===== config.mk =====
export PLATFORM = asap7
export DESIGN_NAME = regfile_writeback_queue
export DESIGN_NICKNAME = d
export VERILOG_FILES = /design/src/rtl/mips_pkg.sv /design/src/rtl/wb_fifo.sv /design/src/rtl/regfile_writeback_queue.sv
export SDC_FILE = /design/constraint.sdc
export NUM_CORES = 1
export LEC_CHECK = 0
export BUFFER_PORTS_ARGS = -buffer_cell BUFx4_ASAP7_75t_R
export CORE_MARGIN = 2
export CORE_UTILIZATION = 65
export CORNER = TC
export CTS_CLUSTER_SIZE = 25
export DETAILED_ROUTE_END_ITERATION = 12
export GPL_TIMING_DRIVEN = 0
export HOLD_SLACK_MARGIN = 6.0
export MAX_ROUTING_LAYER = M5
export PLACE_DENSITY = 0.92
export SLEW_MARGIN = 30
export SYNTH_ARGS = -nofsm -noshare
export SYNTH_HDL_FRONTEND = slang
export SYNTH_SLANG_ARGS = --single-unit

===== constraint.sdc =====
# times in ps, capacitances in fF
create_clock -name clk -period 530 [get_ports clk]
set_clock_uncertainty 15 [all_clocks]
set_input_delay 26.5 -clock clk [delete_from_list [all_inputs] [get_ports clk]]
set_output_delay 26.5 -clock clk [all_outputs]
set_load 10 [all_outputs]

===== src/rtl/mips_pkg.sv =====
// Shared definitions for the register-file write-back path.
//   ADDR_W     : register address width (32 registers)
//   DATA_W     : register data width
//   NUM_REGS   : number of architectural registers
//   wb_entry_t : one pending register write (destination address + data)
//   reg_onehot : one-hot decode of a register address, used for the pending mask
package mips_pkg;

  localparam int ADDR_W   = 5;
  localparam int DATA_W   = 32;
  localparam int NUM_REGS = 32'd1 << ADDR_W;

  typedef struct packed {
    logic [ADDR_W-1:0] addr;
    logic [DATA_W-1:0] data;
  } wb_entry_t;

  function automatic logic [NUM_REGS-1:0] reg_onehot(input logic [ADDR_W-1:0] addr);
    logic [NUM_REGS-1:0] vec;
    vec       = '0;
    vec[addr] = 1'b1;
    return vec;
  endfunction

endpackage


===== src/rtl/wb_fifo.sv =====
// In-order queue of pending register writes.
// Accepts up to two pushes per cycle (push0 lands ahead of push1) and at most
// one pop per cycle. The caller guarantees it never overfills or pops empty.
//   clk, reset             : clock, synchronous active-high reset
//   push0_valid/entry      : first (older) entry to append
//   push1_valid/entry      : second (younger) entry to append
//   pop                    : remove the head entry this cycle
//   head_entry             : current head of the queue
//   count                  : number of occupied entries (0..DEPTH)
//   entry_valid, slots     : per-physical-slot occupancy and contents
module wb_fifo
  import mips_pkg::*;
#(
  parameter  int DEPTH = 4,
  localparam int CW    = $clog2(DEPTH) + 1
) (
  input  logic                   clk,
  input  logic                   reset,
  input  logic                   push0_valid,
  input  wb_entry_t              push0_entry,
  input  logic                   push1_valid,
  input  wb_entry_t              push1_entry,
  input  logic                   pop,
  output wb_entry_t              head_entry,
  output logic [CW-1:0]          count,
  output logic [DEPTH-1:0]       entry_valid,
  output wb_entry_t [DEPTH-1:0]  slots
);

  localparam int AW = CW - 1;

  wb_entry_t [DEPTH-1:0] mem_q, mem_d;
  logic [AW-1:0]         wr_ptr_q, wr_ptr_d;
  logic [AW-1:0]         rd_ptr_q, rd_ptr_d;
  logic [CW-1:0]         count_q, count_d;
  logic [1:0]            push_n_s;
  logic [AW-1:0]         slot_b_s;

  // Next-state: storage writes, pointer advance and occupancy update
  always_comb begin
    mem_d    = mem_q;
    slot_b_s = wr_ptr_q + AW'(1);
    push_n_s = {1'b0, push0_valid} + {1'b0, push1_valid};
    if (push0_valid) begin
      mem_d[wr_ptr_q] = push0_entry;
      if (push1_valid) begin
        mem_d[slot_b_s] = push1_entry;
      end else begin
        mem_d[slot_b_s] = mem_q[slot_b_s];
      end
    end else if (push1_valid) begin
      // A lone younger push takes the first free slot.
      mem_d[wr_ptr_q] = push1_entry;
    end else begin
      mem_d = mem_q;
    end
    // Truncating the push count to AW bits keeps the pointer modulo DEPTH.
    wr_ptr_d = wr_ptr_q + AW'(push_n_s);
    if (pop) begin
      rd_ptr_d = rd_ptr_q + AW'(1);
    end else begin
      rd_ptr_d = rd_ptr_q;
    end
    count_d = count_q + CW'(push_n_s) - CW'(pop);
  end

  // Occupancy per physical slot: a slot is live if its distance from the
  // read pointer is below the current count.
  always_comb begin
    logic [AW-1:0] offset;
    offset      = '0;
    entry_valid = '0;
    for (int i = 0; i < DEPTH; i++) begin
      offset         = AW'(i) - rd_ptr_q;
      entry_valid[i] = ({1'b0, offset} < count_q);
    end
  end

  // State registers
  always_ff @(posedge clk) begin
    if (reset) begin
      mem_q    <= '0;
      wr_ptr_q <= '0;
      rd_ptr_q <= '0;
      count_q  <= '0;
    end else begin
      mem_q    <= mem_d;
      wr_ptr_q <= wr_ptr_d;
      rd_ptr_q <= rd_ptr_d;
      count_q  <= count_d;
    end
  end

  assign head_entry = mem_q[rd_ptr_q];
  assign count      = count_q;
  assign slots      = mem_q;

endmodule


===== src/rtl/regfile_writeback_queue.sv =====
// Producer side of the register file's single write port.
// Merges load results (mem) and ALU results into an in-order queue and drains
// it one write per cycle onto registered we / writeRegister / writeData.
//   clk, reset                       : clock, synchronous active-high reset
//   mem_valid/ready/addr/data        : load-result handshake
//   alu_valid/ready/addr/data        : ALU-result handshake
//   we, writeRegister, writeData     : registered register-file write port
//   pending                          : registers with a write still in flight
//   idle                             : queue empty and no write on the port
module regfile_writeback_queue
  import mips_pkg::*;
#(
  parameter int DEPTH  = 4,
  parameter int DATA_W = mips_pkg::DATA_W,
  parameter int ADDR_W = mips_pkg::ADDR_W
) (
  input  logic                   clk,
  input  logic                   reset,
  input  logic                   mem_valid,
  output logic                   mem_ready,
  input  logic [ADDR_W-1:0]      mem_addr,
  input  logic [DATA_W-1:0]      mem_data,
  input  logic                   alu_valid,
  output logic                   alu_ready,
  input  logic [ADDR_W-1:0]      alu_addr,
  input  logic [DATA_W-1:0]      alu_data,
  output logic                   we,
  output logic [ADDR_W-1:0]      writeRegister,
  output logic [DATA_W-1:0]      writeData,
  output logic [2**ADDR_W-1:0]   pending,
  output logic                   idle
);

  localparam int CW = $clog2(DEPTH) + 1;

  wb_entry_t             mem_entry_s, alu_entry_s, head_s;
  wb_entry_t [DEPTH-1:0] slots_s;
  logic [DEPTH-1:0]      entry_valid_s;
  logic [CW-1:0]         count_s, free_s;
  logic                  mem_push_s, alu_push_s, pop_s;
  logic                  we_q, we_d;
  logic [ADDR_W-1:0]     wr_reg_q, wr_reg_d;
  logic [DATA_W-1:0]     wr_data_q, wr_data_d;
  logic [2**ADDR_W-1:0]  pending_s;

  // Credit is based only on the count at the start of the cycle, so a pop in
  // the same cycle never opens a slot. When both sources are valid the ALU
  // needs two free slots because the load claims the first one.
  always_comb begin
    free_s    = CW'(DEPTH) - count_s;
    mem_ready = (free_s != '0);
    if (mem_valid) begin
      alu_ready = (free_s >= CW'(2));
    end else begin
      alu_ready = (free_s != '0);
    end
  end

  // Writes to register 0 complete their handshake but are dropped here.
  always_comb begin
    mem_entry_s = '{addr: mem_addr, data: mem_data};
    alu_entry_s = '{addr: alu_addr, data: alu_data};
    mem_push_s  = mem_valid && mem_ready && (mem_addr != '0);
    alu_push_s  = alu_valid && alu_ready && (alu_addr != '0);
    pop_s       = (count_s != '0);
  end

  // Load entry is pushed first: it belongs to the older instruction.
  wb_fifo #(.DEPTH(DEPTH)) u_fifo (
    .clk         (clk),
    .reset       (reset),
    .push0_valid (mem_push_s),
    .push0_entry (mem_entry_s),
    .push1_valid (alu_push_s),
    .push1_entry (alu_entry_s),
    .pop         (pop_s),
    .head_entry  (head_s),
    .count       (count_s),
    .entry_valid (entry_valid_s),
    .slots       (slots_s)
  );

  // Output stage: present the head for one cycle, otherwise hold address/data.
  always_comb begin
    we_d      = 1'b0;
    wr_reg_d  = wr_reg_q;
    wr_data_d = wr_data_q;
    if (pop_s) begin
      we_d      = 1'b1;
      wr_reg_d  = head_s.addr;
      wr_data_d = head_s.data;
    end else begin
      we_d = 1'b0;
    end
  end

  // Output-stage registers
  always_ff @(posedge clk) begin
    if (reset) begin
      we_q      <= 1'b0;
      wr_reg_q  <= '0;
      wr_data_q <= '0;
    end else begin
      we_q      <= we_d;
      wr_reg_q  <= wr_reg_d;
      wr_data_q <= wr_data_d;
    end
  end

  // Pending mask covers every live queue slot plus the write on the port.
  always_comb begin
    pending_s = '0;
    for (int i = 0; i < DEPTH; i++) begin
      if (entry_valid_s[i]) begin
        pending_s = pending_s | reg_onehot(slots_s[i].addr);
      end else begin
        pending_s = pending_s;
      end
    end
    if (we_q) begin
      pending_s = pending_s | reg_onehot(wr_reg_q);
    end else begin
      pending_s = pending_s;
    end
    pending_s[0] = 1'b0;
  end

  assign pending       = pending_s;
  assign we            = we_q;
  assign writeRegister = wr_reg_q;
  assign writeData     = wr_data_q;
  assign idle          = (count_s == '0) && !we_q;

endmodule


==> metrics, run 1 <==
outcome finished clean; #FFs+latches synth about 190; wire per inst 3.16 microns; Final Max Tran Viols 0; LEAKAGE around 220 nW; Layout Nets 2,214; Pwr per Cell Area 9370 mW/mm^2; most frequent cells in the layout BUFx2, INVx1, DFFHQNx1; worst-margin pin slew roughly 100 ps; CP Buf/Inv Count 3; drt first pass iters 5; final hold slack 8.07 ps; first-pass GRT wire length 10.4 mm; total negative setup slack 0 ps; leading cell type in the layout, fill and taps excluded BUFx2; vias in the first global route approximately 18,000; post-CTS setup buffers 0; total number of H-tree levels 4; I/O pin total roughly 150; total power 2.29 mW; Placement Cell Area ~220 sq um; CTS sink count 193; CTS root buf BUFx4; Synth Cell Area slightly above 200 sq um; DR vias between 20,000 and 25,000; Ys Warns 1; CTS tree built; Initial Util 66.8%; post-DP HPWL 4.89 mm; # setup viols final 0; maximum number of pins on one net before global-route repair 17; Core Area around 300 sq um; crit path capture type output port; final critical-path share of the clock period 88.2%; maximum clock rate 2140 MHz; share of layout cells above drive strength 1 45.2%; Placed Cells 2,020; total routing usage reported by global routing 23.2%; CP startpoint kind flop; Slowest-stage cell, CP DFFHQNx1; CTS max path bufs 2; peak supply drop 0.00378 V; worst-path cell chain BUFx2, INVx2, AO21x1, OAI21x1, AND3x1, AO221x1, OR2x2, BUFx4; worst hold path type in2reg; CP max FO 10; RD Place Congestion 0.760; Post-route DRC 0; crit-path leading delay family compound AO/OA/AOI/OAI gates; Area Overhead vs Synth 20.6%; post-route minimum period 467 ps; PortBufs roughly 150; Skew-Pair Late Insertion Delay 91 ps; die area 469 sq um; pre-CTS setup slack 158 ps; Worst Slack Setup Final about 63 ps; Crit Path Class reg2out; post-synthesis sequential area ratio between 20 and 30%; Synth cell types 43; ys async rst share 0%; design area 244 sq um; Main synth FF type DFFHQNx1; Post-Layout Cell Count approximately 2,300; drt via density ~9.3; diode count 0; Req. time, crit path a little under 500 ps; critical path arrival ~430 ps; initial DRC count around 760; relative slew slack 67.9%; cells after synthesis 1,743; row count 64; final hold vios 0; die width 21.6 microns; Critical Path Max Stage Delay 55 ps; Routed Antenna Nets 0; TritonCTS Buffers 17; total gr overflow 0; RSZ-0062 raised after global routing no; final wirelength slightly above 7 mm; die height 21.6 microns; Layout Utilization 80.5%; clk slew on worst S/H paths 18 ps; Synth Net Count 1,821; Syn Area/Cell 0.116 sq um; Filler Cell Count 1,328; Max-Cap Viols 0
==> layer usage <==
layer	vias up	wire, microns	GRT usage (%)
M1	7150	-	-
M2	10542	1920	37.7
M3	2946	3410	37.1
M4	491	1460	6.53
M5	0	401	5.33
M6	0	0	-
M7	-	0	-
==> sequential cells by signal, summed over array words and instances (netlist names) <==
name             cells
writeRegister        5
u_fifo.rd_ptr_q      2
u_fifo.wr_ptr_q      2
we                   1
writeData           32
u_fifo.slots       148
u_fifo.count         3
==> synth_stat cells, types with 35 or more instances <==
| cell type | n | area (sq um) |
|---|---|---|
| INVx1 | 202 | 8.84 |
| DFFHQNx1 | 193 | 56.3 |
| OA211x2 | 187 | 21.8 |
| OR3x1 | 165 | 14.4 |
| NAND2x1 | 133 | 11.6 |
| BUFx2 | 130 | 9.48 |
| AO21x1 | 94 | 8.22 |
| OA21x2 | 92 | 9.39 |
| AND2x2 | 82 | 7.17 |
| AND3x1 | 53 | 4.64 |
| AO221x1 | 53 | 7.73 |
| OR4x1 | 43 | 4.39 |
| AO32x1 | 40 | 4.67 |
| AOI21x1 | 39 | 4.55 |
| AND5x1 | 35 | 4.08 |
| NOR2x1 | 35 | 3.06 |
==> cells by family after synthesis <==
family | Yosys count | synth area share, %
buffers and inverters | 371 | 11.1
flip-flops | 193 | 27.8
AND/OR/NAND/NOR | 593 | 26.9
AO/OA/AOI/OAI | 576 | 33.5
other | 1 | 0.0216
adder cells (fa/ha/maj) | 3 | 0.194
XOR/XNOR | 6 | 0.475
==> layout make-up <==
cell class              count  area [sq um]  share of cell area, %
multi-input cells        1178           124                   50.6
flip-flops and latches    193          56.3                   23.1
repair buffers            374          31.6                   12.9
plain buffers             166          13.4                   5.50
inverters                 205          9.07                   3.71
clock buffers              24          5.51                   2.26
well taps                 128          3.73                   1.53
clock inverters             7         0.831                  0.340
tie cells                   1        0.0437                 0.0179
==> path summary, 6_finish.rpt <==
check / from / endpoint / slack [ps] / depth (start not counted)
max: u_fifo.rd_ptr_q[0]$_SDFFE_PP0P_ / pending[31] / 63 / 8
max reg2reg: u_fifo.count[0]$_SDFF_PP0_ / u_fifo.slots[122]$_SDFFE_PP0P_ / 126 / 9
min reg2reg: u_fifo.slots[43]$_SDFFE_PP0P_ / u_fifo.slots[43]$_SDFFE_PP0P_ / 38 / 1
min: mem_data[19] / u_fifo.slots[56]$_SDFFE_PP0P_ / 8 / 6
==> what timing repair did <==
action,4_1_cts,5_1_grt
resized for setup,0,0
hold buffers,219,6
endpoints found under the hold margin,148,6
setup endpoints to repair,0,0
==> worst register-to-register path: cells and delay by family, from the launching register on <==
family,cells,stage delay [ps]
flip-flops,1,77
AO/OA/AOI/OAI,3,83
buffers and inverters,4,134
AND/OR/NAND/NOR,2,83
==> where the power goes <==
group	internal, mW	switching (mW)
clock	0.227	0.172
combinational	0.520	0.729
sequential	0.583	0.0576
Power figures use the tool's default switching activity.
==> run 2, diff against run 1 <==
--- a/config.mk
+++ b/config.mk
@@ -5,16 +5,18 @@
 export SDC_FILE = /design/constraint.sdc
 export NUM_CORES = 1
 export LEC_CHECK = 0
+export ABC_AREA = 1
 export BUFFER_PORTS_ARGS = -buffer_cell BUFx4_ASAP7_75t_R
 export CORE_MARGIN = 2
 export CORE_UTILIZATION = 65
 export CORNER = TC
 export CTS_CLUSTER_SIZE = 25
 export DETAILED_ROUTE_END_ITERATION = 12
+export GPL_ROUTABILITY_DRIVEN = 0
 export GPL_TIMING_DRIVEN = 0
 export HOLD_SLACK_MARGIN = 6.0
 export MAX_ROUTING_LAYER = M5
-export PLACE_DENSITY = 0.92
+export PLACE_DENSITY = 0.91
 export SLEW_MARGIN = 30
 export SYNTH_ARGS = -nofsm -noshare
 export SYNTH_HDL_FRONTEND = slang
==> metrics, run 2 <==
Crit Path Class reg2out (unchanged); cell taking the most area after synthesis DFFHQNx1 (unchanged); initial DRC count 732 (was 758); post-DP HPWL 6.67 mm (was 4.89 mm); Synth Net Count 2,327 (was 1,821); final hold vios 0 (unchanged); clk slew on worst S/H paths 20 ps (was 18 ps); vias in the first global route 22,821 (was 18,252); LEAKAGE 254 nW (was 222 nW); post-route minimum period 533 ps (was 467 ps); RSZ-0062 raised after global routing no (unchanged); final wirelength 9.75 mm (was 7.20 mm); failing checks setup timing; Global Route M2 Usage 39.7% (was 37.7%); worst-margin pin slew 147 ps (was 103 ps); relative slew slack 53.9% (was 67.9%); total routing usage reported by global routing 26.0% (was 23.2%); first-pass GRT wire length 13.8 mm (was 10.4 mm); CP max FO 9 (was 10); post_cts resized 0 (unchanged); Area Overhead vs Synth 16.9% (was 20.6%); most instantiated library cell after synthesis AO21x1 (was INVx1); Pwr per Cell Area 13,100 mW/mm^2 (was 9370 mW/mm^2); Synth top cells by count AO21x1, AOI21x1, NOR2x1 (was INVx1, DFFHQNx1, OA211x2); Skew-Pair Late Insertion Delay 98 ps (was 91 ps); Main synth FF type DFFHQNx1 (unchanged); layer with the highest usage M3 (was M2); post-synthesis simple-gate area fraction 27.1% (was 26.9%); DR vias 25,902 (was 21,129); maximum clock rate 1870 MHz (was 2140 MHz); Synth Cell Area 254 sq um (was 202 sq um); M4 Usage GRT 9.96% (was 6.53%); complex-gate fraction of the synthesized area 41.0% (was 33.5%); clock network fraction of total power 10.1% (was 17.4%); post-CTS setup buffers 0 (unchanged); die area 564 sq um (was 469 sq um); maximum number of pins on one net before global-route repair 17 (unchanged); PortBufs 137 (was 149); post-synthesis sequential area ratio 22.2% (was 27.8%); #FFs+latches synth 193 (unchanged); final critical-path share of the clock period 101% (was 88.2%); CTS max path bufs 2 (unchanged); XOR/XNOR share of the synthesized area 0.190% (was 0.475%); share of layout cells above drive strength 1 35.0% (was 45.2%); CTS sink count 193 (unchanged); Syn Area/Cell 0.113 sq um (was 0.116 sq um); CTS tree built (unchanged); share of total power in combinational logic 69.3% (was 54.6%); Synth cell types 36 (was 43); Routed Antenna Nets 0 (unchanged); Int Power 1.90 mW (was 1.33 mW); Layout Utilization 77.6% (was 80.5%); adder-cell share of the synthesized area 0.0517% (was 0.194%); outcome finished, violations left (was finished clean); CTS root buf BUFx4 (unchanged); TritonCTS Buffers 17 (unchanged); drt first pass iters 6 (was 5); switch share 50.9% (was 41.9%); die width 23.8 microns (was 21.6 microns); critical path arrival 492 ps (was 426 ps); Post-route DRC 0 (unchanged); max reg flops 148 (unchanged); Core Area 382 sq um (was 303 sq um); # setup viols final 3 (was 0); # hold bufs at CTS 259 (was 219); total gr overflow 0 (unchanged); crit path capture type output port (unchanged); Ys Warns 1 (unchanged); wire per inst 3.46 microns (was 3.16 microns); Final Max Tran Viols 0 (unchanged); M3 Resource Use GR 40.4% (was 37.1%); leading cell type in the layout, fill and taps excluded BUFx2 (unchanged); Worst Slack Setup Final -3.39 ps (was 62.8 ps); row count 72 (was 64); CP startpoint kind flop (unchanged); top cell type's share of synthesized area 22.2% (was 27.8%); Max-Cap Viols 0 (unchanged); total power 3.88 mW (was 2.29 mW); Flop pwr share 20.6% (was 28.0%); cells after synthesis 2,249 (was 1,743); total number of H-tree levels 4 (unchanged); top cells by area, synth DFFHQNx1, AOI21x1, AO21x1, OA21x2, NOR2x1 (was DFFHQNx1, OA211x2, OR3x1, NAND2x1, BUFx2); I/O pin total 151 (unchanged); most frequent cells in the layout BUFx2, AO21x1, AOI21x1 (was BUFx2, INVx1, DFFHQNx1); Req. time, crit path 489 ps (about the same); drt via density 9.18 (was 9.28); peak supply drop 0.00623 V (was 0.00378 V); Initial Util 66.4% (was 66.8%); worst hold path type in2reg (unchanged); ys async rst share 0% (unchanged); diode count 0 (unchanged); Layout Nets 2,742 (was 2,214); largest family of logic cells by synthesized area compound AO/OA/AOI/OAI gates (unchanged); die height 23.8 microns (was 21.6 microns); switching pwr 1.98 mW (was 0.958 mW)
run 2: layout make-up:
| type | instances | area, sq um |
|---|---|---|
| multi-input cells | 1667 | 173 |
| tie cells | 1 | 0.0437 |
| flip-flops and latches | 193 | 56.3 |
| fillers | 1806 | 85.6 |
| well taps | 144 | 4.20 |
| clock buffers | 28 | 5.51 |
| inverters | 183 | 8.02 |
| repair buffers | 396 | 32.9 |
| plain buffers | 205 | 16.0 |
| clock inverters | 4 | 0.321 |
run 2: worst paths after layout:
path / start / endpoint / slack [ps] / cells after the start
worst min-delay path: alu_data[7] / u_fifo.slots[44]$_SDFFE_PP0P_ / 0.6 / 6
worst min register to register: writeData[14]$_SDFFE_PP0P_ / writeData[14]$_SDFFE_PP0P_ / 48 / 1
worst max register to register: u_fifo.wr_ptr_q[1]$_SDFF_PP0_ / u_fifo.slots[98]$_SDFFE_PP0P_ / 84 / 11
worst max-delay path: u_fifo.rd_ptr_q[0]$_SDFFE_PP0P_ / pending[22] / -3 / 10
run 2: cell families after synthesis:
| family | after synthesis |
|---|---|
| AOI/OAI and AO/OA | 971 |
| and+or+nand+nor | 692 |
| buffers and inverters | 388 |
| DFF | 193 |
| xor gates and xnor gates | 3 |
| adders and majority gates | 1 |
| other | 1 |
run 2: worst max-delay path, cell delays in order (launching register included):
cell and delay [ps]:
DFFHQNx1 64, INVx1 56, NAND2x1 23, AO21x1 27, NAND2x1 41, NAND2x1 26, NOR2x1 58, NAND2x1 17
AND2x2 27, NAND3x1 12, BUFx4 38
run 2: stage by stage:
step / setup WS [ps] / hold WS, ps / setup TNS [ps] / instances / instance area [sq um]
after CTS: 20.2 / 6.02 / 0 / 2821 / 297
after detailed placement: 120 / 47.3 / 0 / 2530 / 272
final: -3.39 / 0.550 / -4.82 / 2821 / 297
after global routing: 1.51 / 6.38 / 0 / 2821 / 297
after global placement: 122 / 47.4 / 0 / 2530 / 272
after floorplan: 150 / 20.2 / 0 / 2249 / 254
run 2: power by group through the flow:
stage	Clock (mW)	Sequential (mW)	Combinational [mW]
floorplan	0	0.796	2.01
global placement	0	0.808	2.45
detailed placement	0	0.811	2.49
CTS	0.382	0.795	2.59
global route	0.394	0.804	2.70
finish	0.393	0.798	2.69
run 2: metal layers:
layer,wire length [microns],part of all wire [%]
M2,2420,25
M3,4460,46
M4,2160,22
M5,705,7.2
M6,0,0
M7,0,0
==> run 3, diff against run 2 <==
--- a/config.mk
+++ b/config.mk
@@ -7,8 +7,10 @@
 export LEC_CHECK = 0
 export ABC_AREA = 1
 export BUFFER_PORTS_ARGS = -buffer_cell BUFx4_ASAP7_75t_R
+export CELL_PAD_IN_SITES_DETAIL_PLACEMENT = 0
+export CELL_PAD_IN_SITES_GLOBAL_PLACEMENT = 2
 export CORE_MARGIN = 2
-export CORE_UTILIZATION = 65
+export CORE_UTILIZATION = 35
 export CORNER = TC
 export CTS_CLUSTER_SIZE = 25
 export DETAILED_ROUTE_END_ITERATION = 12
@@ -16,7 +18,7 @@
 export GPL_TIMING_DRIVEN = 0
 export HOLD_SLACK_MARGIN = 6.0
 export MAX_ROUTING_LAYER = M5
-export PLACE_DENSITY = 0.91
+export PLACE_DENSITY = 0.83
 export SLEW_MARGIN = 30
 export SYNTH_ARGS = -nofsm -noshare
 export SYNTH_HDL_FRONTEND = slang
==> constraint.sdc (replaced) <==
# times in ps, capacitances in fF
create_clock -name clk -period 470 [get_ports clk]
set_clock_uncertainty 15 [all_clocks]
set_input_delay 23.5 -clock clk [delete_from_list [all_inputs] [get_ports clk]]
set_output_delay 23.5 -clock clk [all_outputs]
set_load 10 [all_outputs]
==> metrics, run 3 (same netlist as run 2, synthesis figures left out) <==
CTS sink count 193 (unchanged); die area 956 sq um (was 564 sq um); I/O pin total 151 (unchanged); hold path depth 7 (was 6); total gr overflow 0 (unchanged); Pwr per Cell Area 15,100 mW/mm^2 (was 13,100 mW/mm^2); CTS max path bufs 2 (unchanged); Critical Path Max Stage Delay 68 ps (was 64 ps); CP max FO 9 (unchanged); initial DRC count 481 (was 732); Crit Path Class reg2out (unchanged); M3 Resource Use GR 27.7% (was 40.4%); worst hold path type in2reg (unchanged); total number of H-tree levels 4 (unchanged); Final Max Tran Viols 0 (unchanged); DR vias 25,293 (was 25,902); reg-to-reg critical path startpoint u_fifo.wr_ptr_q[1]$_SDFF_PP0_ (unchanged); wire per inst 3.85 microns (was 3.46 microns); # setup viols final 0 (was 3); crit-path leading delay family simple AND/OR/NAND/NOR gates (unchanged); worst-margin pin slew 128 ps (was 147 ps); most frequent cells in the layout BUFx2, AO21x1, AOI21x1 (unchanged); drt first pass iters 4 (was 6); Slowest-stage cell, CP DFFHQNx1 (unchanged); clk slew on worst S/H paths 18 ps (was 20 ps); PortBufs 137 (unchanged); relative slew slack 59.8% (was 53.9%); Initial Util 35.4% (was 66.4%); most frequent CP cell NAND2x1 (unchanged); final wirelength 11.2 mm (was 9.75 mm); cells on worst reg2reg path 11 (unchanged); Skew-Pair Late Insertion Delay 87 ps (was 98 ps); die height 30.9 microns (was 23.8 microns); maximum number of pins on one net before global-route repair 17 (unchanged); WHS Endpoint u_fifo.slots[128]$_SDFFE_PP0P_ (was u_fifo.slots[44]$_SDFFE_PP0P_); total routing usage reported by global routing 17.7% (was 26.0%); share of layout cells above drive strength 1 35.2% (was 35.0%); LEAKAGE 259 nW (was 254 nW); Core Area 717 sq um (was 382 sq um); Filler Cell Count 3,800 (was 1,806); FF-to-FF End u_fifo.slots[91]$_SDFFE_PP0P_ (was u_fifo.slots[98]$_SDFFE_PP0P_); Routed Antenna Nets 0 (unchanged); post-route minimum period 459 ps; vias in the first global route 21,720 (was 22,821); Req. time, crit path 432 ps (was 489 ps); maximum clock rate 2180 MHz; Layout Utilization 42.1% (was 77.6%); final hold vios 0 (unchanged); CP Depth 11 (was 10); crit path capture type output port (unchanged); max reg flops 148 (unchanged); layer with the highest usage M2 (was M3); die width 30.9 microns (was 23.8 microns); TritonCTS Buffers 17 (unchanged); peak supply drop 0.00556 V (was 0.00623 V); Area Overhead vs Synth 19.2% (was 16.9%); CTS root buf BUFx8 (was BUFx4); first-pass GRT wire length 15.3 mm (was 13.8 mm); Layout Nets 2,740 (was 2,742); CTS tree built (unchanged); M4 Usage GRT 4.26% (was 9.96%); Max-Cap Viols 0 (unchanged); CP startpoint kind flop (unchanged); drt via density 8.65 (was 9.18); post-DP HPWL 7.99 mm (was 6.67 mm); Global Route M2 Usage 30.8% (was 39.7%); Post-route DRC 0 (unchanged); RSZ-0062 raised after global routing no (unchanged); row count 99 (was 72); outcome finished clean (was finished, violations left); CP Buf/Inv Count 2 (unchanged); diode count 0 (unchanged); final critical-path share of the clock period between 90% and 100%; r2r setup slk 22 ps (was 84 ps); total negative setup slack 0 ps (was -4.82 ps); leading cell type in the layout, fill and taps excluded BUFx2 (unchanged); Worst Min Path Start mem_data[17] (was alu_data[7]); critical path arrival 421 ps (was 492 ps); worst-path cell chain INVx3, NAND2x1, AO21x1, NAND2x2, NAND2x1, NOR2x2, NAND2x1, NAND2x1, NOR2x1, NAND2x1, BUFx4 (was INVx1, NAND2x1, AO21x1, NAND2x1, NAND2x1, NOR2x1, NAND2x1, AND2x2, NAND3x1, BUFx4)
==> run 3: cell count changes in the layout (fill, tap and decap cells not counted), sizes merged <==
cell / previous run / this run
BUF: 629 / 628
INV: 187 / 186
==> run 3: what timing repair did <==
action / 4_1_cts / 5_1_grt
hold buffers: 249 / 0
setup endpoints to repair: 31 / 27
gates resized for setup: 8 / 3
hold endpoints to repair: 149 / 0
pin swaps: 0 / 1
setup buffers: 1 / 8
==> run 3: area by class of cell <==
class	count	area, sq um	share of cell area [%]
Multi-Input combinational cell	1667	173	57.4
Tap cell	248	7.23	2.39
Clock buffer	29	7.93	2.62
Timing Repair Buffer	395	33.1	10.9
Buffer	204	16.0	5.28
Sequential cell	193	56.3	18.6
Tie cell	1	0.0437	0.0145
Inverter	183	8.08	2.67
Clock inverter	3	0.219	0.0723
==> run 3: stage by stage <==
step           total power [mW]  hold WS (ps)  instance area, sq um  setup WS, ps  cells
2_1_floorplan              3.17          17.2                   254          90.0   2249
3_3_place_gp               3.79          47.2                   275          56.4   2634
3_5_place_dp               3.81          46.9                   275          55.4   2634
4_1_cts                    4.48          6.36                   301          2.21   2915
5_1_grt                    4.64          7.38                   302          1.14   2923
6_report                   4.57          9.67                   302          10.8   2923
==> run 3: tightest hold or removal path, stage by stage <==
cell and delay (ps):
BUFx2 15, BUFx4 26, NOR2x1 11, AO21x1 15, NAND2x1 10, AOI21x1 12
NOR3x1 14
==> run 3: how the worst max path moves through the flow <==
stage | endpoint | from | slack, ps
2_1_floorplan | u_fifo.slots[93]$_SDFFE_PP0P_ | u_fifo.count[2]$_SDFF_PP0_ | 90
3_3_place_gp | pending[30] | u_fifo.rd_ptr_q[0]$_SDFFE_PP0P_ | 56
3_5_place_dp | pending[30] | u_fifo.rd_ptr_q[0]$_SDFFE_PP0P_ | 55
4_1_cts | pending[17] | u_fifo.rd_ptr_q[1]$_SDFFE_PP0P_ | 2
5_1_grt | pending[28] | u_fifo.rd_ptr_q[0]$_SDFFE_PP0P_ | 1
6_report | pending[28] | u_fifo.rd_ptr_q[0]$_SDFFE_PP0P_ | 11
==> run 3: per-layer routing <==
layer	vias up	part of all wire [%]	wire length (microns)
M5	0	3.5	389
M6	0	0	0
M2	13983	36	4040
M4	285	13	1450
M3	2461	48	5370
M7	-	0	0
M1	8564	-	-
==> run 3: power by group <==
group	internal, mW	total (mW)	switching (mW)
Sequential	0.782	0.905	0.123
Combinational	1.14	3.08	1.94
Clock	0.358	0.581	0.223
Total	2.28	4.57	2.29
